This design was run with a modified .lib file in place of the original IHP SG13G2 PDK's. Gate delays, capacitances and power were changed (see the excerpt below), so these are not the results of the original IHP SG13G2. The PDK's .lef, .gds and wire RC files are unchanged.

==> config.mk <==
export PLATFORM = ihp-sg13g2
export DESIGN_NAME = cayde_alu_mdu
export DESIGN_NICKNAME = d
export VERILOG_FILES = /design/src/rtl/cayde_alu_mdu.sv
export SDC_FILE = /design/constraint.sdc
export NUM_CORES = 2
export LEC_CHECK = 0
export BUFFER_PORTS_ARGS = -buffer_cell sg13g2_buf_2
export CAP_MARGIN = 20
export CORE_ASPECT_RATIO = 1.1
export CORE_MARGIN = 20
export CORE_UTILIZATION = 50
export CTS_CLUSTER_DIAMETER = 150
export DETAILED_ROUTE_END_ITERATION = 8
export HOLD_SLACK_MARGIN = 0.08
export LIB_FILES = /design/modified/sg13g2_stdcell_typ_1p20V_25C.lib
export PLACE_DENSITY = 0.67
export REMOVE_ABC_BUFFERS = 1
export SLEW_MARGIN = 15
export SYNTH_ARGS = -nofsm -noshare
export SYNTH_HDL_FRONTEND = slang
export SYNTH_SLANG_ARGS = --single-unit
==> constraint.sdc <==
create_clock -name clk -period 4.9 [get_ports clk]
set_input_delay 0.735 -clock clk [delete_from_list [all_inputs] [get_ports clk]]
set_output_delay 0.735 -clock clk [all_outputs]
set_load 0.1 [all_outputs]
==> src/rtl/cayde_alu_mdu.sv <==
`default_nettype none
// ============================================================================
// Module      : cayde_alu_mdu
// Description : Execute unit. Decodes ALUop/funct7/funct3, computes single-
//               cycle RV32I/RV64I integer ops and iterative M-extension
//               multiply/divide behind valid/ready handshakes.
// Revision    : 1.0 - initial release
// ============================================================================
module cayde_alu_mdu #(
    parameter int XLEN  = 32,
    parameter bit M_EXT = 1'b1
) (
    input  logic            clk,
    input  logic            rst,
    input  logic            in_valid,
    output logic            in_ready,
    input  logic [1:0]      ALUop,
    input  logic [6:0]      funct7,
    input  logic [2:0]      funct3,
    input  logic [XLEN-1:0] a,
    input  logic [XLEN-1:0] b,
    output logic            out_valid,
    input  logic            out_ready,
    output logic [XLEN-1:0] result,
    output logic            out_illegal
);
    localparam int               c_SHW  = $clog2(XLEN);
    localparam logic [c_SHW-1:0] c_LAST = c_SHW'(XLEN - 1);
    localparam logic [XLEN-1:0]  c_MIN  = {1'b1, {(XLEN-1){1'b0}}};

    localparam logic [4:0] c_OP_ADD  = 5'd0,  c_OP_SUB    = 5'd1,  c_OP_SLL   = 5'd2;
    localparam logic [4:0] c_OP_SLT  = 5'd3,  c_OP_SLTU   = 5'd4,  c_OP_XOR   = 5'd5;
    localparam logic [4:0] c_OP_SRL  = 5'd6,  c_OP_SRA    = 5'd7,  c_OP_OR    = 5'd8;
    localparam logic [4:0] c_OP_AND  = 5'd9,  c_OP_MUL    = 5'd10, c_OP_MULH  = 5'd11;
    localparam logic [4:0] c_OP_MULHSU = 5'd12, c_OP_MULHU = 5'd13, c_OP_DIV  = 5'd14;
    localparam logic [4:0] c_OP_DIVU = 5'd15, c_OP_REM    = 5'd16, c_OP_REMU  = 5'd17;
    localparam logic [4:0] c_OP_ILL  = 5'd18;

    typedef enum logic [1:0] {
        S_IDLE = 2'd0,
        S_MUL  = 2'd1,
        S_DIV  = 2'd2,
        S_DONE = 2'd3
    } state_t;

    state_t                r_state, w_state_nx;
    logic [4:0]            w_op;
    logic [XLEN-1:0]       w_alu, w_a_mag, w_b_mag;
    logic [c_SHW-1:0]      w_shamt;
    logic                  w_is_mul, w_is_div, w_div_s, w_div_rem, w_mul_sa, w_mul_sb;
    logic                  w_bzero, w_ovf, w_div_fast, w_a_neg, w_b_neg;
    logic [c_SHW-1:0]      r_cnt;
    logic [XLEN-1:0]       r_result, r_mcand, r_quo, r_rem, r_dvsr;
    logic [2*XLEN-1:0]     r_prod;
    logic                  r_illegal, r_neg, r_rneg, r_sel;
    logic [XLEN:0]         w_sum, w_trial;
    logic [2*XLEN-1:0]     w_prod_nx, w_prod_s;
    logic [XLEN-1:0]       w_diff, w_rem_nx, w_quo_nx, w_mul_res, w_div_res;
    logic                  w_ge;

    // Decode ALUop/funct7/funct3 into an internal operation code
    always_comb begin
        w_op = c_OP_ILL;
        case (ALUop)
            2'b00: w_op = c_OP_ADD;
            2'b01: w_op = c_OP_SUB;
            2'b10: begin
                if (funct7 == 7'b0000000) begin
                    case (funct3)
                        3'd0:    w_op = c_OP_ADD;
                        3'd1:    w_op = c_OP_SLL;
                        3'd2:    w_op = c_OP_SLT;
                        3'd3:    w_op = c_OP_SLTU;
                        3'd4:    w_op = c_OP_XOR;
                        3'd5:    w_op = c_OP_SRL;
                        3'd6:    w_op = c_OP_OR;
                        default: w_op = c_OP_AND;
                    endcase
                end else if (funct7 == 7'b0100000) begin
                    if (funct3 == 3'd0)      w_op = c_OP_SUB;
                    else if (funct3 == 3'd5) w_op = c_OP_SRA;
                end else if (funct7 == 7'b0000001 && M_EXT) begin
                    case (funct3)
                        3'd0:    w_op = c_OP_MUL;
                        3'd1:    w_op = c_OP_MULH;
                        3'd2:    w_op = c_OP_MULHSU;
                        3'd3:    w_op = c_OP_MULHU;
                        3'd4:    w_op = c_OP_DIV;
                        3'd5:    w_op = c_OP_DIVU;
                        3'd6:    w_op = c_OP_REM;
                        default: w_op = c_OP_REMU;
                    endcase
                end
            end
            default: begin
                case (funct3)
                    3'd0:    w_op = c_OP_ADD;
                    3'd1:    w_op = (funct7 == 7'b0000000) ? c_OP_SLL : c_OP_ILL;
                    3'd2:    w_op = c_OP_SLT;
                    3'd3:    w_op = c_OP_SLTU;
                    3'd4:    w_op = c_OP_XOR;
                    3'd5:    w_op = (funct7 == 7'b0000000) ? c_OP_SRL :
                                    (funct7 == 7'b0100000) ? c_OP_SRA : c_OP_ILL;
                    3'd6:    w_op = c_OP_OR;
                    default: w_op = c_OP_AND;
                endcase
            end
        endcase
    end

    assign w_is_mul   = w_op inside {c_OP_MUL, c_OP_MULH, c_OP_MULHSU, c_OP_MULHU};
    assign w_is_div   = w_op inside {c_OP_DIV, c_OP_DIVU, c_OP_REM, c_OP_REMU};
    assign w_div_s    = w_op inside {c_OP_DIV, c_OP_REM};
    assign w_div_rem  = w_op inside {c_OP_REM, c_OP_REMU};
    assign w_mul_sa   = w_op inside {c_OP_MUL, c_OP_MULH, c_OP_MULHSU};
    assign w_mul_sb   = w_op inside {c_OP_MUL, c_OP_MULH};
    assign w_bzero    = (b == '0);
    assign w_ovf      = w_div_s && (a == c_MIN) && (b == '1);
    assign w_div_fast = w_is_div && (w_bzero || w_ovf);
    assign w_a_neg    = a[XLEN-1] & (w_is_mul ? w_mul_sa : w_div_s);
    assign w_b_neg    = b[XLEN-1] & (w_is_mul ? w_mul_sb : w_div_s);
    assign w_a_mag    = w_a_neg ? -a : a;
    assign w_b_mag    = w_b_neg ? -b : b;
    assign w_shamt    = b[c_SHW-1:0];

    // Single-cycle results, including the divide special cases and illegal (zero)
    always_comb begin
        w_alu = '0;
        case (w_op)
            c_OP_ADD:  w_alu = a + b;
            c_OP_SUB:  w_alu = a - b;
            c_OP_SLL:  w_alu = a << w_shamt;
            c_OP_SLT:  w_alu = {{(XLEN-1){1'b0}}, ($signed(a) < $signed(b))};
            c_OP_SLTU: w_alu = {{(XLEN-1){1'b0}}, (a < b)};
            c_OP_XOR:  w_alu = a ^ b;
            c_OP_SRL:  w_alu = a >> w_shamt;
            c_OP_SRA:  w_alu = $signed(a) >>> w_shamt;
            c_OP_OR:   w_alu = a | b;
            c_OP_AND:  w_alu = a & b;
            c_OP_DIV:  w_alu = w_bzero ? '1 : c_MIN;
            c_OP_DIVU: w_alu = '1;
            c_OP_REM:  w_alu = w_bzero ? a : '0;
            c_OP_REMU: w_alu = a;
            default:   w_alu = '0;
        endcase
    end

    // Shift-add multiply step; sign fix and half select applied on the final step
    assign w_sum     = {1'b0, r_prod[2*XLEN-1:XLEN]} + (r_prod[0] ? {1'b0, r_mcand} : '0);
    assign w_prod_nx = {w_sum, r_prod[XLEN-1:1]};
    assign w_prod_s  = r_neg ? -w_prod_nx : w_prod_nx;
    assign w_mul_res = r_sel ? w_prod_s[2*XLEN-1:XLEN] : w_prod_s[XLEN-1:0];

    // Restoring divide step; quotient sign from both operands, remainder from dividend
    assign w_trial   = {r_rem, r_quo[XLEN-1]};
    assign w_ge      = (w_trial >= {1'b0, r_dvsr});
    assign w_diff    = w_trial[XLEN-1:0] - r_dvsr;
    assign w_rem_nx  = w_ge ? w_diff : w_trial[XLEN-1:0];
    assign w_quo_nx  = {r_quo[XLEN-2:0], w_ge};
    assign w_div_res = r_sel ? (r_rneg ? -w_rem_nx : w_rem_nx)
                             : (r_neg  ? -w_quo_nx : w_quo_nx);

    // State register
    always_ff @(posedge clk) begin
        if (rst) r_state <= S_IDLE;
        else     r_state <= w_state_nx;
    end

    // Next-state: fast ops go straight to DONE, mul/div iterate XLEN steps
    always_comb begin
        w_state_nx = r_state;
        case (r_state)
            S_IDLE: begin
                if (in_valid) begin
                    if (w_is_mul)                     w_state_nx = S_MUL;
                    else if (w_is_div && !w_div_fast) w_state_nx = S_DIV;
                    else                              w_state_nx = S_DONE;
                end
            end
            S_MUL, S_DIV: if (r_cnt == c_LAST) w_state_nx = S_DONE;
            S_DONE:       if (out_ready) w_state_nx = S_IDLE;
            default:      w_state_nx = S_IDLE;
        endcase
    end

    // Operand latch, iteration datapath and result register
    always_ff @(posedge clk) begin
        if (rst) begin
            r_result  <= '0;
            r_illegal <= 1'b0;
            r_cnt     <= '0;
            r_prod    <= '0;
            r_mcand   <= '0;
            r_quo     <= '0;
            r_rem     <= '0;
            r_dvsr    <= '0;
            r_neg     <= 1'b0;
            r_rneg    <= 1'b0;
            r_sel     <= 1'b0;
        end else begin
            case (r_state)
                S_IDLE: begin
                    if (in_valid) begin
                        r_result  <= w_alu;
                        r_illegal <= (w_op == c_OP_ILL);
                        r_cnt     <= '0;
                        r_neg     <= w_a_neg ^ w_b_neg;
                        r_rneg    <= w_a_neg;
                        r_sel     <= w_is_mul ? (w_op != c_OP_MUL) : w_div_rem;
                        r_mcand   <= w_a_mag;
                        r_prod    <= {{XLEN{1'b0}}, w_b_mag};
                        r_quo     <= w_a_mag;
                        r_rem     <= '0;
                        r_dvsr    <= w_b_mag;
                    end
                end
                S_MUL: begin
                    r_prod <= w_prod_nx;
                    r_cnt  <= r_cnt + c_SHW'(1);
                    if (r_cnt == c_LAST) r_result <= w_mul_res;
                end
                S_DIV: begin
                    r_quo <= w_quo_nx;
                    r_rem <= w_rem_nx;
                    r_cnt <= r_cnt + c_SHW'(1);
                    if (r_cnt == c_LAST) r_result <= w_div_res;
                end
                default: ;
            endcase
        end
    end

    assign in_ready    = (r_state == S_IDLE);
    assign out_valid   = (r_state == S_DONE);
    assign result      = r_result;
    assign out_illegal = r_illegal;

endmodule
`default_nettype wire
==> ihp-sg13g2_excerpts/config.mk <==
# From ihp-sg13g2/config.mk (excerpt)
# The design's config.mk overrides what is set with ?=.
export DONT_USE_CELLS += \
sg13g2_lgcp_1 \
sg13g2_sighold \
sg13g2_slgcp_1 \
sg13g2_dfrbp_2
export IO_PLACER_V ?= Metal2
export IO_PLACER_H ?= Metal3
export MIN_ROUTING_LAYER    ?= Metal2
export MAX_ROUTING_LAYER    ?= Metal5
==> ihp-sg13g2_excerpts/tech.lef <==
# From ihp-sg13g2/lef/sg13g2_tech.lef (excerpt)
LAYER Metal2
  TYPE ROUTING ;
  DIRECTION VERTICAL ;
  PITCH 0.48 ;
  WIDTH 0.20 ;
END Metal2
LAYER Metal3
  TYPE ROUTING ;
  DIRECTION HORIZONTAL ;
  PITCH 0.42 ;
  WIDTH 0.20 ;
END Metal3
LAYER Metal4
  TYPE ROUTING ;
  DIRECTION VERTICAL ;
  PITCH 0.48 ;
  WIDTH 0.20 ;
END Metal4
LAYER Metal5
  TYPE ROUTING ;
  DIRECTION HORIZONTAL ;
  PITCH 0.42 ;
  WIDTH 0.20 ;
END Metal5
# From ihp-sg13g2/lef/sg13g2_stdcell.lef (excerpt)
SITE CoreSite
  CLASS CORE ;
  SIZE 0.48 BY 3.78 ;
END CoreSite
==> ihp-sg13g2_excerpts/setRC.tcl <==
# From ihp-sg13g2/setRC.tcl (excerpt)
# kohm/um and pF/um, for estimates until the routed wires are extracted.
set_layer_rc -layer Metal2 -resistance 2.53519E-03 -capacitance 1.69121E-04
set_layer_rc -layer Metal3 -resistance 1.54329E-03 -capacitance 1.82832E-04
set_layer_rc -layer Metal4 -resistance 6.31424E-04 -capacitance 1.66454E-04
set_layer_rc -layer Metal5 -resistance 6.84051E-04 -capacitance 8.57431E-05
set_wire_rc -signal -resistance 2.07259E-03 -capacitance 1.73072E-04
set_wire_rc -clock -resistance 2.48603E-03 -capacitance 1.44812E-04
==> ihp-sg13g2_excerpts/modified/cells.lib <==
/* modified .lib (not the original values) */
/* An excerpt, not the whole library; the values are the modified ones that the flow read. It holds,
   for a selection of cell families, the type with the most total area after synthesis. It also
   covers part of the worst setup path after layout. Delay tables are given for some arcs of that
   path, cut to the rows and columns near its slews and loads. Where several tables fit an arc's
   edges, the slowest sets its delay; tables that set no delay on this path are left out. Further
   tables are examples, with their first few index points only. Other cells, attributes and tables
   are omitted. */
/* /design/modified/sg13g2_stdcell_typ_1p20V_25C.lib (modified) */
library (sg13g2_stdcell_typ_1p20V_25C) {
  delay_model : table_lookup;
  capacitive_load_unit (1,pf);
  leakage_power_unit : "1pW";
  time_unit : "1ns";
  voltage_unit : "1V";
  nom_voltage : 1.2;
  power_lut_template (POWER_7x7ds1) {
    variable_1 : input_transition_time;
    variable_2 : total_output_net_capacitance;
  }
  lu_table_template (TIMING_DELAY_7x7ds1) {
    variable_1 : input_net_transition;
    variable_2 : total_output_net_capacitance;
  }
  power_lut_template (passive_POWER_7x1ds1) {
    variable_1 : input_transition_time;
  }
  cell (sg13g2_a21oi_1) {
    area : 9.072;
    cell_leakage_power : 206.059;
    pin (Y) {
      direction : "output";
      function : "!((A1*A2)+B1)";
      max_capacitance : 0.3;
    }
    pin (A1) {
      direction : "input";
      capacitance : 0.00325503;
      rise_capacitance : 0.00322479;
      fall_capacitance : 0.00328527;
    }
    pin (A2) {
      direction : "input";
      capacitance : 0.00329345;
      rise_capacitance : 0.00334349;
      fall_capacitance : 0.00324341;
    }
    pin (B1) {
      direction : "input";
      capacitance : 0.00310855;
      rise_capacitance : 0.0031847;
      fall_capacitance : 0.00303241;
    }
  }
  cell (sg13g2_a22oi_1) {
    area : 10.8486;
    pin (Y) {
      direction : "output";
      function : "!((A1*A2)+(B1*B2))";
      max_capacitance : 0.3;
      timing () {
        related_pin : "A2";
        timing_sense : negative_unate;
        timing_type : combinational;
        when : "(A1 * B1)";
        cell_rise (TIMING_DELAY_7x7ds1) {
          index_1 ("0.0186, 0.0966, 0.174");
          index_2 ("0.001, 0.0234, 0.039");
          values ( \
            "0.0460436, 0.144128, 0.211232", \
            "0.0685779, 0.169463, 0.236982", \
            "0.0826845, 0.190731, 0.258751" \
          );
        }
      }
    }
    pin (A1) {
      direction : "input";
      capacitance : 0.0033519;
      rise_capacitance : 0.00332702;
      fall_capacitance : 0.00337678;
    }
    pin (A2) {
      direction : "input";
      capacitance : 0.00334335;
      rise_capacitance : 0.00339882;
      fall_capacitance : 0.00328788;
    }
    pin (B1) {
      direction : "input";
      capacitance : 0.0032809;
      rise_capacitance : 0.00342905;
      fall_capacitance : 0.00313276;
    }
    pin (B2) {
      direction : "input";
      capacitance : 0.00325662;
      rise_capacitance : 0.00332509;
      fall_capacitance : 0.00318816;
    }
  }
  cell (sg13g2_and2_1) {
    area : 9.072;
    cell_leakage_power : 170.636;
    pin (X) {
      direction : "output";
      function : "(A*B)";
      max_capacitance : 0.3;
    }
    pin (A) {
      direction : "input";
      capacitance : 0.00241543;
      rise_capacitance : 0.00241715;
      fall_capacitance : 0.0024137;
    }
    pin (B) {
      direction : "input";
      capacitance : 0.00240931;
      rise_capacitance : 0.00246002;
      fall_capacitance : 0.0023586;
    }
  }
  cell (sg13g2_and4_1) {
    area : 14.5152;
    pin (X) {
      direction : "output";
      function : "(A*B*C*D)";
      max_capacitance : 0.3;
      timing () {
        related_pin : "B";
        timing_sense : positive_unate;
        timing_type : combinational;
        cell_rise (TIMING_DELAY_7x7ds1) {
          index_1 ("0.174, 0.3294, 0.6408");
          index_2 ("0.001, 0.0234");
          values ( \
            "0.213061, 0.313314", \
            "0.256163, 0.359898", \
            "0.319581, 0.430346" \
          );
        }
      }
    }
    pin (A) {
      direction : "input";
      capacitance : 0.00225128;
      rise_capacitance : 0.00223858;
      fall_capacitance : 0.00226398;
    }
    pin (B) {
      direction : "input";
      capacitance : 0.002371;
      rise_capacitance : 0.00240375;
      fall_capacitance : 0.00233824;
    }
    pin (C) {
      direction : "input";
      capacitance : 0.00236663;
      rise_capacitance : 0.00240822;
      fall_capacitance : 0.00232504;
    }
    pin (D) {
      direction : "input";
      capacitance : 0.00237419;
      rise_capacitance : 0.00242475;
      fall_capacitance : 0.00232362;
    }
  }
  cell (sg13g2_buf_1) {
    area : 7.2576;
    cell_leakage_power : 168.785;
    pin (X) {
      direction : "output";
      function : "A";
      max_capacitance : 0.3;
      timing () {
        related_pin : "A";
        timing_sense : positive_unate;
        timing_type : combinational;
        cell_rise (TIMING_DELAY_7x7ds1) {
          index_1 ("0.0186, 0.0966, 0.174, 0.3294");
          index_2 ("0.0234, 0.039, 0.0648, 0.108, 0.18");
          values ( \
            "0.122234, 0.168424, 0.244668, 0.372027, 0.584291", \
            "0.158182, 0.204448, 0.280571, 0.408125, 0.620287", \
            "0.181026, 0.227204, 0.303456, 0.430839, 0.643321", \
            "0.214866, 0.260957, 0.336865, 0.464099, 0.676375" \
          );
        }
      }
    }
    pin (A) {
      direction : "input";
      capacitance : 0.00303294;
      rise_capacitance : 0.00307226;
      fall_capacitance : 0.00299363;
    }
  }
  cell (sg13g2_dfrbpq_1) {
    area : 48.9888;
    cell_leakage_power : 627.935;
    pin (Q) {
      direction : "output";
      function : "IQ";
      max_capacitance : 0.3;
      timing () {
        related_pin : "CLK";
        timing_sense : non_unate;
        timing_type : rising_edge;
        cell_rise (TIMING_DELAY_7x7ds1) {
          index_1 ("0.0186, 0.0966");
          index_2 ("0.001, 0.0234, 0.039, 0.0648");
          values ( \
            "0.10004, 0.141796, 0.169518, 0.215515", \
            "0.124085, 0.166209, 0.194006, 0.239773" \
          );
        }
      }
    }
    pin (CLK) {
      direction : "input";
      capacitance : 0.00268659;
      rise_capacitance : 0.00288027;
      fall_capacitance : 0.00246063;
      internal_power () {
        rise_power (passive_POWER_7x1ds1) {
          index_1 ("0.0186, 0.0966");
          values ( \
            "0.0132562, 0.0127926" \
          );
        }
      }
    }
    pin (D) {
      direction : "input";
      capacitance : 0.00137703;
      rise_capacitance : 0.00136724;
      fall_capacitance : 0.00138683;
    }
    pin (RESET_B) {
      direction : "input";
      capacitance : 0.00493406;
      rise_capacitance : 0.00494369;
      fall_capacitance : 0.00492603;
    }
    ff (IQ,IQN) {
      clear : "RESET_B'";
      clocked_on : "CLK";
      next_state : "D";
    }
  }
  cell (sg13g2_inv_1) {
    area : 5.4432;
    cell_leakage_power : 76.8639;
    pin (Y) {
      direction : "output";
      function : "!(A)";
      max_capacitance : 0.3;
      timing () {
        related_pin : "A";
        timing_sense : negative_unate;
        timing_type : combinational;
        cell_rise (TIMING_DELAY_7x7ds1) {
          index_1 ("0.0186, 0.0966");
          index_2 ("0.001, 0.0234");
          values ( \
            "0.020976, 0.0865948", \
            "0.0406301, 0.129927" \
          );
        }
      }
    }
    pin (A) {
      direction : "input";
      capacitance : 0.00312552;
      rise_capacitance : 0.00318193;
      fall_capacitance : 0.00306912;
    }
  }
  cell (sg13g2_mux2_1) {
    area : 18.144;
    cell_leakage_power : 310.387;
    pin (X) {
      direction : "output";
      function : "(!S*A0)+(S*A1)";
      max_capacitance : 0.3;
      timing () {
        related_pin : "A0";
        timing_sense : positive_unate;
        timing_type : combinational;
        cell_rise (TIMING_DELAY_7x7ds1) {
          index_1 ("0.0186, 0.0966");
          index_2 ("0.001, 0.0234, 0.039");
          values ( \
            "0.0637652, 0.120764, 0.156591", \
            "0.0924288, 0.149696, 0.185601" \
          );
        }
      }
    }
    pin (A0) {
      direction : "input";
      capacitance : 0.00264152;
      rise_capacitance : 0.00268186;
      fall_capacitance : 0.00260118;
    }
    pin (A1) {
      direction : "input";
      capacitance : 0.00274038;
      rise_capacitance : 0.00278056;
      fall_capacitance : 0.0027002;
    }
    pin (S) {
      direction : "input";
      capacitance : 0.00479779;
      rise_capacitance : 0.00484176;
      fall_capacitance : 0.00475383;
    }
  }
  cell (sg13g2_nand2_1) {
    area : 7.2576;
    cell_leakage_power : 133.243;
    pin (Y) {
      direction : "output";
      function : "!(A*B)";
      max_capacitance : 0.3;
    }
    pin (A) {
      direction : "input";
      capacitance : 0.00354969;
      rise_capacitance : 0.003601;
      fall_capacitance : 0.00349839;
    }
    pin (B) {
      direction : "input";
      capacitance : 0.00366309;
      rise_capacitance : 0.00380812;
      fall_capacitance : 0.00351805;
    }
  }
  cell (sg13g2_nand3_1) {
    area : 9.072;
    pin (Y) {
      direction : "output";
      function : "!(A*B*C)";
      max_capacitance : 0.3;
      timing () {
        related_pin : "C";
        timing_sense : negative_unate;
        timing_type : combinational;
        cell_fall (TIMING_DELAY_7x7ds1) {
          index_1 ("0.0966, 0.174");
          index_2 ("0.001, 0.0234, 0.039");
          values ( \
            "0.0530515, 0.143208, 0.203002", \
            "0.063929, 0.160117, 0.220699" \
          );
        }
      }
    }
    pin (A) {
      direction : "input";
      capacitance : 0.00354212;
      rise_capacitance : 0.00358636;
      fall_capacitance : 0.00349787;
    }
    pin (B) {
      direction : "input";
      capacitance : 0.00370167;
      rise_capacitance : 0.00383134;
      fall_capacitance : 0.00357201;
    }
    pin (C) {
      direction : "input";
      capacitance : 0.00366438;
      rise_capacitance : 0.00381331;
      fall_capacitance : 0.00351545;
    }
  }
  cell (sg13g2_nor2_1) {
    area : 7.2576;
    cell_leakage_power : 75.4604;
    pin (Y) {
      direction : "output";
      function : "!(A+B)";
      max_capacitance : 0.3;
      internal_power () {
        related_pin : "B";
        rise_power (POWER_7x7ds1) {
          index_1 ("0.0186, 0.0966");
          index_2 ("0.001, 0.0234");
          values ( \
            "0.0015888, 0.00188597", \
            "0.00152947, 0.00170581" \
          );
        }
      }
    }
    pin (A) {
      direction : "input";
      capacitance : 0.00322312;
      rise_capacitance : 0.00319291;
      fall_capacitance : 0.00325333;
    }
    pin (B) {
      direction : "input";
      capacitance : 0.0030942;
      rise_capacitance : 0.00317234;
      fall_capacitance : 0.00301606;
    }
  }
  cell (sg13g2_nor2b_2) {
    area : 12.7008;
    pin (Y) {
      direction : "output";
      function : "!(A+!B_N)";
      max_capacitance : 0.6;
      timing () {
        related_pin : "B_N";
        timing_sense : positive_unate;
        timing_type : combinational;
        cell_rise (TIMING_DELAY_7x7ds1) {
          index_1 ("0.0186, 0.0966, 0.174");
          index_2 ("0.001, 0.0468");
          values ( \
            "0.069916, 0.190444", \
            "0.10376, 0.224393", \
            "0.126229, 0.247568" \
          );
        }
      }
    }
    pin (A) {
      direction : "input";
      capacitance : 0.00601195;
      rise_capacitance : 0.00617766;
      fall_capacitance : 0.00584625;
    }
    pin (B_N) {
      direction : "input";
      capacitance : 0.0028413;
      rise_capacitance : 0.00288852;
      fall_capacitance : 0.00279408;
    }
  }
  cell (sg13g2_o21ai_1) {
    area : 9.072;
    cell_leakage_power : 149.435;
    pin (Y) {
      direction : "output";
      function : "!((A1+A2)*B1)";
      max_capacitance : 0.3;
      timing () {
        related_pin : "A1";
        timing_sense : negative_unate;
        timing_type : combinational;
        cell_rise (TIMING_DELAY_7x7ds1) {
          index_1 ("0.0966, 0.174");
          index_2 ("0.001, 0.0234");
          values ( \
            "0.0886739, 0.23811", \
            "0.105912, 0.263901" \
          );
        }
      }
      internal_power () {
        related_pin : "B1";
        rise_power (POWER_7x7ds1) {
          index_1 ("0.0186, 0.0966");
          index_2 ("0.001, 0.0234, 0.039");
          values ( \
            "0.00212315, 0.002767, 0.00275744", \
            "0.00193088, 0.00247109, 0.00251995" \
          );
        }
      }
    }
    pin (A1) {
      direction : "input";
      capacitance : 0.00424815;
      rise_capacitance : 0.00436487;
      fall_capacitance : 0.00413144;
    }
    pin (A2) {
      direction : "input";
      capacitance : 0.00420916;
      rise_capacitance : 0.0044447;
      fall_capacitance : 0.00397361;
    }
    pin (B1) {
      direction : "input";
      capacitance : 0.00404413;
      rise_capacitance : 0.00415752;
      fall_capacitance : 0.00393075;
    }
  }
  cell (sg13g2_or2_1) {
    area : 9.072;
    cell_leakage_power : 187.279;
    pin (X) {
      direction : "output";
      function : "(A+B)";
      max_capacitance : 0.3;
      timing () {
        related_pin : "A";
        timing_sense : positive_unate;
        timing_type : combinational;
        cell_rise (TIMING_DELAY_7x7ds1) {
          index_1 ("0.0186, 0.0966, 0.174");
          index_2 ("0.001, 0.0234");
          values ( \
            "0.0546757, 0.118671", \
            "0.0907245, 0.155227", \
            "0.113972, 0.179318" \
          );
        }
      }
    }
    pin (A) {
      direction : "input";
      capacitance : 0.00269094;
      rise_capacitance : 0.00268064;
      fall_capacitance : 0.00270123;
    }
    pin (B) {
      direction : "input";
      capacitance : 0.00250386;
      rise_capacitance : 0.00256037;
      fall_capacitance : 0.00244734;
    }
  }
  cell (sg13g2_tiehi) {
    area : 7.2576;
    cell_leakage_power : 102.196;
    pin (L_HI) {
      direction : "output";
      function : "1";
    }
  }
  cell (sg13g2_xnor2_1) {
    area : 14.5152;
    cell_leakage_power : 288.255;
    pin (Y) {
      direction : "output";
      function : "!(A^B)";
      max_capacitance : 0.3;
      timing () {
        related_pin : "A";
        timing_sense : non_unate;
        timing_type : combinational;
        cell_rise (TIMING_DELAY_7x7ds1) {
          index_1 ("0.0186, 0.0966, 0.174");
          index_2 ("0.001, 0.0234, 0.039");
          values ( \
            "0.0658193, 0.225562, 0.33438", \
            "0.0991447, 0.264485, 0.373744", \
            "0.119847, 0.298104, 0.408306" \
          );
        }
      }
    }
    pin (A) {
      direction : "input";
      capacitance : 0.00770185;
      rise_capacitance : 0.00774732;
      fall_capacitance : 0.00765638;
    }
    pin (B) {
      direction : "input";
      capacitance : 0.00697098;
      rise_capacitance : 0.00700017;
      fall_capacitance : 0.0069418;
    }
  }
}
Results with the modified .lib:
# Cells and area after synthesis, for the excerpt's cell types
synth_cell_usage:
  columns: ["lib_cell", "count", "total_area_um2"]
  rows:
  - ["dfrbpq_1", 235, 11512.4]
  - ["o21ai_1", 452, 4100.5]
  - ["nor2_1", 545, 3955.4]
  - ["buf_1", 535, 3882.8]
  - ["a21oi_1", 403, 3656.0]
  - ["nand2_1", 444, 3222.4]
  - ["xnor2_1", 217, 3149.8]
  - ["a22oi_1", 243, 2636.2]
  - ["mux2_1", 137, 2485.7]
  - ["nand3_1", 144, 1306.4]
  - ["inv_1", 204, 1110.4]
  - ["and2_1", 91, 825.6]
  - ["or2_1", 87, 789.3]
  - ["and4_1", 18, 261.3]
  - ["nor2b_2", 1, 12.7]
  - ["tiehi", 1, 7.3]
  - ["other types (25)", 986, 11918.8]
  - ["total", 4743, 54832.9]

# Cell delays on the worst setup path of the routed design
# With extracted wires. A load is pins plus wire; the timer also models wire resistance, so a delay can differ from the table's value at that load.
layout_path_start:
  path_type: "reg2reg"
  launch_clk_at_ns: 0.3377
layout_path_arcs:
  columns: ["lib_cell", "arc", "edge_in_out", "input_wire_delay_ns", "input_transition_ns", "fanout", "load_cap_pF", "arc_delay_ns", "t_out_ns"]
  rows:
  - ["dfrbpq_1", "CLK to Q", "rise to rise", 0.0000, 0.0260, 6, 0.0349, 0.1642, 0.5019]
  - ["nor2b_2", "B_N to Y", "rise to rise", 0.0006, 0.0939, 3, 0.0172, 0.1451, 0.6475]
  - ["a221oi_1", "B2 to Y", "rise to fall", 0.0002, 0.0815, 3, 0.0143, 0.1003, 0.7480]
  - ["o21ai_1", "A1 to Y", "fall to rise", 0.0001, 0.0970, 3, 0.0172, 0.1965, 0.9445]
  - ["a221oi_1", "B2 to Y", "rise to fall", 0.0003, 0.1850, 5, 0.0259, 0.1719, 1.1167]
  - ["o21ai_1", "A2 to Y", "fall to rise", 0.0003, 0.1447, 3, 0.0134, 0.1829, 1.2999]
  - ["nand3_1", "C to Y", "rise to fall", 0.0001, 0.1611, 4, 0.0218, 0.1505, 1.4506]
  - ["a21oi_2", "A1 to Y", "fall to rise", 0.0003, 0.1311, 6, 0.0451, 0.1625, 1.6134]
  - ["a21o_2", "A1 to X", "rise to rise", 0.0009, 0.1575, 7, 0.0363, 0.1544, 1.7687]
  - ["buf_1", "A to X", "rise to rise", 0.0004, 0.0676, 5, 0.0274, 0.1566, 1.9257]
  - ["buf_1", "A to X", "rise to rise", 0.0002, 0.1250, 8, 0.0694, 0.3007, 2.2266]
  - ["nor3_1", "A to Y", "rise to fall", 0.0017, 0.3034, 2, 0.0088, 0.1213, 2.3496]
  - ["nor3_1", "A to Y", "fall to rise", 0.0001, 0.0814, 3, 0.0150, 0.1982, 2.5479]
  - ["nand4_1", "B to Y", "rise to fall", 0.0002, 0.1968, 8, 0.0448, 0.3131, 2.8612]
  - ["nor2b_1", "A to Y", "fall to rise", 0.0008, 0.3249, 7, 0.0396, 0.3535, 3.2155]
  - ["and4_1", "A to X", "rise to rise", 0.0010, 0.3227, 5, 0.0347, 0.3814, 3.5978]
  - ["and4_1", "B to X", "rise to rise", 0.0012, 0.1884, 1, 0.0037, 0.2292, 3.8282]
  - ["nor4_1", "C to Y", "rise to fall", 0.0000, 0.0558, 1, 0.0043, 0.0465, 3.8746]
  - ["a22oi_1", "A2 to Y", "fall to rise", 0.0000, 0.0367, 1, 0.0095, 0.0888, 3.9635]
  - ["and4_1", "C to X", "rise to rise", 0.0002, 0.0983, 1, 0.0091, 0.2297, 4.1934]
  - ["a21oi_1", "A1 to Y", "rise to fall", 0.0001, 0.0737, 1, 0.0021, 0.0489, 4.2424]
layout_capture:
  t_arrival_ns: 4.2424
  required_time_ns: 5.1645
  slack_ns: 0.9221

Results with the modified .lib:
==> impl_results.md <==
* Diodes inserted at 0
* Dominant cell type by area after synthesis: dfrbpq_1
* Arr. time, crit path at 4.24 ns
* Largest net degree at the start of global routing at 9
* DRC viols at 0
* Gate power share at 29.8%
* Buffers on Ports at 114
* Setup repair bufs after CTS at 0
* Die area at 0.138 mm2
* Synth cell types at 41
* Ports at 115
* Synth warn at 1
* Max-fanout violation count at 0
* Outcome: finished clean
* CTS tree: done
* Clock power frac at 24.8%
* Reg2reg end: result[31]$_SDFFE_PP0P_
* Avg Vias per Cell at 7.20
* DP HPWL at 142 mm
* Crit path time final at 3.98 ns
* GR Overflow Total at 0
* GRT Total Usage at 15.5%
* Period utilization at 81.2%
* DRT iter0 DRCs at 3408
* Min-Delay Path Class: register to register
* Area contributors post-synth: dfrbpq_1 (21%), o21ai_1 (7.5%), nor2_1 (7.2%)
* Sequential element share of the synthesized area at 21.0%
* Proportion of layout cells with a drive suffix above 1 at 3.85%
* Top post-synthesis cells by count: nor2_1 (545), buf_1 (535), o21ai_1 (452)
* Number of global-route vias before repair at 32300
* Clock slew at reported path FFs at 0.03 ns
* CTS resizes at 0
* P_int at 5.16 mW
* Die width at 356 um
* Core area at 0.108 mm2
* Switching part of the total at 32.6%
* FF-to-FF path depth at 20
* Placed instance area at 0.0555 mm2
* Vias at 35300
* Die Y at 387 um
* Root Buffer: buf_16
* Cells after Synth at 4743
* Tightest Pin Transition at 0.716 ns
* IR drop worst, VDD at 7.63 mV
* Drt pass-1 iters at 5
* Final-report hold violation count at 0
* Drt wl/cell at 34.5 um
* Ys flop type: dfrbpq_1
* Layout area overhead at 4.63%
* Worst Setup EP: result[31]$_SDFFE_PP0P_
* Synthesis-stage register bit count at 235
* Crit path from: r_dvsr[0]$_SDFFE_PP0P_
* PD cells at 134 mW/mm2
* Routed Antenna Nets at 0
* Num Clock Sinks at 235
* Worst-case clock skew at 0.0333 ns
* Setup CP Type: register to register
* GP Congestion at 0.611
* Final Max Slew Viols at 0
* Initial antenna violation count at 0
* Hold_ws at 0.196 ns
* Switch Pwr at 2.50 mW
* Starting Density at 50.6%
* Syn Std Cell Area at 0.0548 mm2
* Launch point of the worst reg-to-reg path: r_dvsr[0]$_SDFFE_PP0P_
* Startpoint Class: register
* Crit end category: register
* Final setup viols at 0
* FP Rows at 91
* Num CTS Buffers at 40
* RSZ-0062 raised after global routing: no
* First-pass GRT wire length at 244 mm
* CP max FO at 8
* DRT Wirelength at 169 mm
* Clock Latency Late Sink at 0.34 ns
* Final nets at 4984
* Hold buffer count at CTS at 0
* Leak at 5680 nW
* Top cell type's share of synthesized area at 21.0%
* Slew HR at 71.5%
* Count leader, synth: nor2_1
* Sequential share of power at 45.4%
* Post-Layout Inst Area at 0.0574 mm2
* H-tree levels at 3
* Setup TNS at 0 ns
* Max Root-Sink Buffers at 3
* Worst EP required at 5.16 ns
* Tap cells at 0
* Max Freq at 0.251 GHz
* Max-Cap Viols at 0
* Reg2Reg Setup Slack at 0.92 ns
* Avg Synthesized Cell Area at 11.6 um2
==> power groups by stage <==
| stage | combinational [mW] | sequential [mW] | clock [mW] |
|---|---|---|---|
| 2_1_floorplan | 1.31 | 3.58 | 0 |
| 3_3_place_gp | 2.20 | 3.50 | 0 |
| 3_5_place_dp | 2.21 | 3.50 | 0 |
| 4_1_cts | 2.22 | 3.47 | 1.90 |
| 5_1_grt | 2.46 | 3.49 | 1.97 |
| 6_report | 2.28 | 3.48 | 1.90 |
==> sequential cells by signal (all words and copies together) (netlist names) <==
name         flops
result          32
r_rneg           1
r_rem           32
r_sel            1
r_neg            1
r_dvsr          32
r_cnt            5
out_illegal      1
r_quo           32
r_state          2
r_prod          64
r_mcand         32
==> worst min-delay path by stage <==
stage / from / cells past startpoint / end
final: r_cnt[4]$_SDFFE_PP0P_ / 2 / r_cnt[4]$_SDFFE_PP0P_
after global routing: r_quo[24]$_SDFFE_PP0P_ / 2 / r_quo[25]$_SDFFE_PP0P_
after CTS: r_cnt[4]$_SDFFE_PP0P_ / 2 / r_cnt[4]$_SDFFE_PP0P_
after floorplan: r_cnt[4]$_SDFFE_PP0P_ / 2 / r_cnt[4]$_SDFFE_PP0P_
after global placement: result[7]$_SDFFE_PP0P_ / 2 / result[7]$_SDFFE_PP0P_
after detailed placement: r_cnt[4]$_SDFFE_PP0P_ / 2 / r_cnt[4]$_SDFFE_PP0P_
==> area by class of cell <==
type                            instances  area (um2)
Sequential cell                       235       11500
Inverter                              205        1120
Tie cell                              235        1710
Clock buffer                           43        1910
Timing Repair Buffer                  524        4020
Clock inverter                          1        10.9
Fill cell                            6705       51100
Multi-Input combinational cell       3663       37100
==> per-stage QoR <==
step,total power [mW],instances,worst slack [ns],util (%)
detailed placement,5.71,4862,1.03,51.1
global route,7.92,4906,0.592,52.9
CTS,7.59,4906,1.03,52.9
finish,7.66,4906,0.922,52.9
global placement,5.70,4862,1.07,51.1
floorplan,4.89,4338,1.10,-
==> per-layer routing <==
layer | routed length, um | vias up | global-route usage (%)
Metal1 | - | 16500 | -
Metal2 | 74200 | 16500 | 37.0
Metal3 | 74000 | 2183 | 24.1
Metal4 | 20500 | 69 | 2.23
Metal5 | 612 | - | 0.0615
==> layout by cell type, fill, tap and decap left out, types with 2 or more instances in the layout <==
cell      count
inv_1       204
or4_1        19
a221oi_1    116
a21oi_2       2
mux2_1      137
nor2_2        2
nor3_1      137
nand2_1     444
buf_2       118
nor4_2       15
xnor2_1     217
nor2_1      545
a21o_1       90
o21ai_1     452
nor3_2        3
mux4_1       10
and4_1       18
xor2_1       96
and2_1       91
dfrbpq_1    235
nand3_1     144
buf_8         2
and3_1       28
a22oi_1     243
nor4_1       67
nand3b_1     22
a21oi_1     403
or3_1        39
tiehi       235
nand2b_1     90
buf_16       41
nand4_1      81
nor2b_1      61
or2_1        87
buf_1       406
==> critical path, stage by stage, from the launching register on <==
cell and delay [ns]:
dfrbpq_1 0.16, nor2b_2 0.15, a221oi_1 0.10, o21ai_1 0.20
a221oi_1 0.17, o21ai_1 0.18, nand3_1 0.15, a21oi_2 0.16
a21o_2 0.15, buf_1 0.16, buf_1 0.30, nor3_1 0.12
nor3_1 0.20, nand4_1 0.31, nor2b_1 0.35, and4_1 0.38
and4_1 0.23, nor4_1 0.05, a22oi_1 0.09, and4_1 0.23
a21oi_1 0.05
==> cell families (layout without fill, tap and decap cells) <==
logic type | Yosys count | count (layout) | share of synthesized area (%)
AO/OA/AOI/OAI | 1307 | 1307 | 24.2
AND/OR/NAND/NOR | 1896 | 1896 | 30.0
flip-flops | 235 | 235 | 21.0
other | 1 | 235 | 0.0132
multiplexers | 147 | 147 | 5.23
XOR/XNOR | 313 | 313 | 8.29
buffers and inverters | 844 | 773 | 11.3
Power figures use the tool's default switching activity.
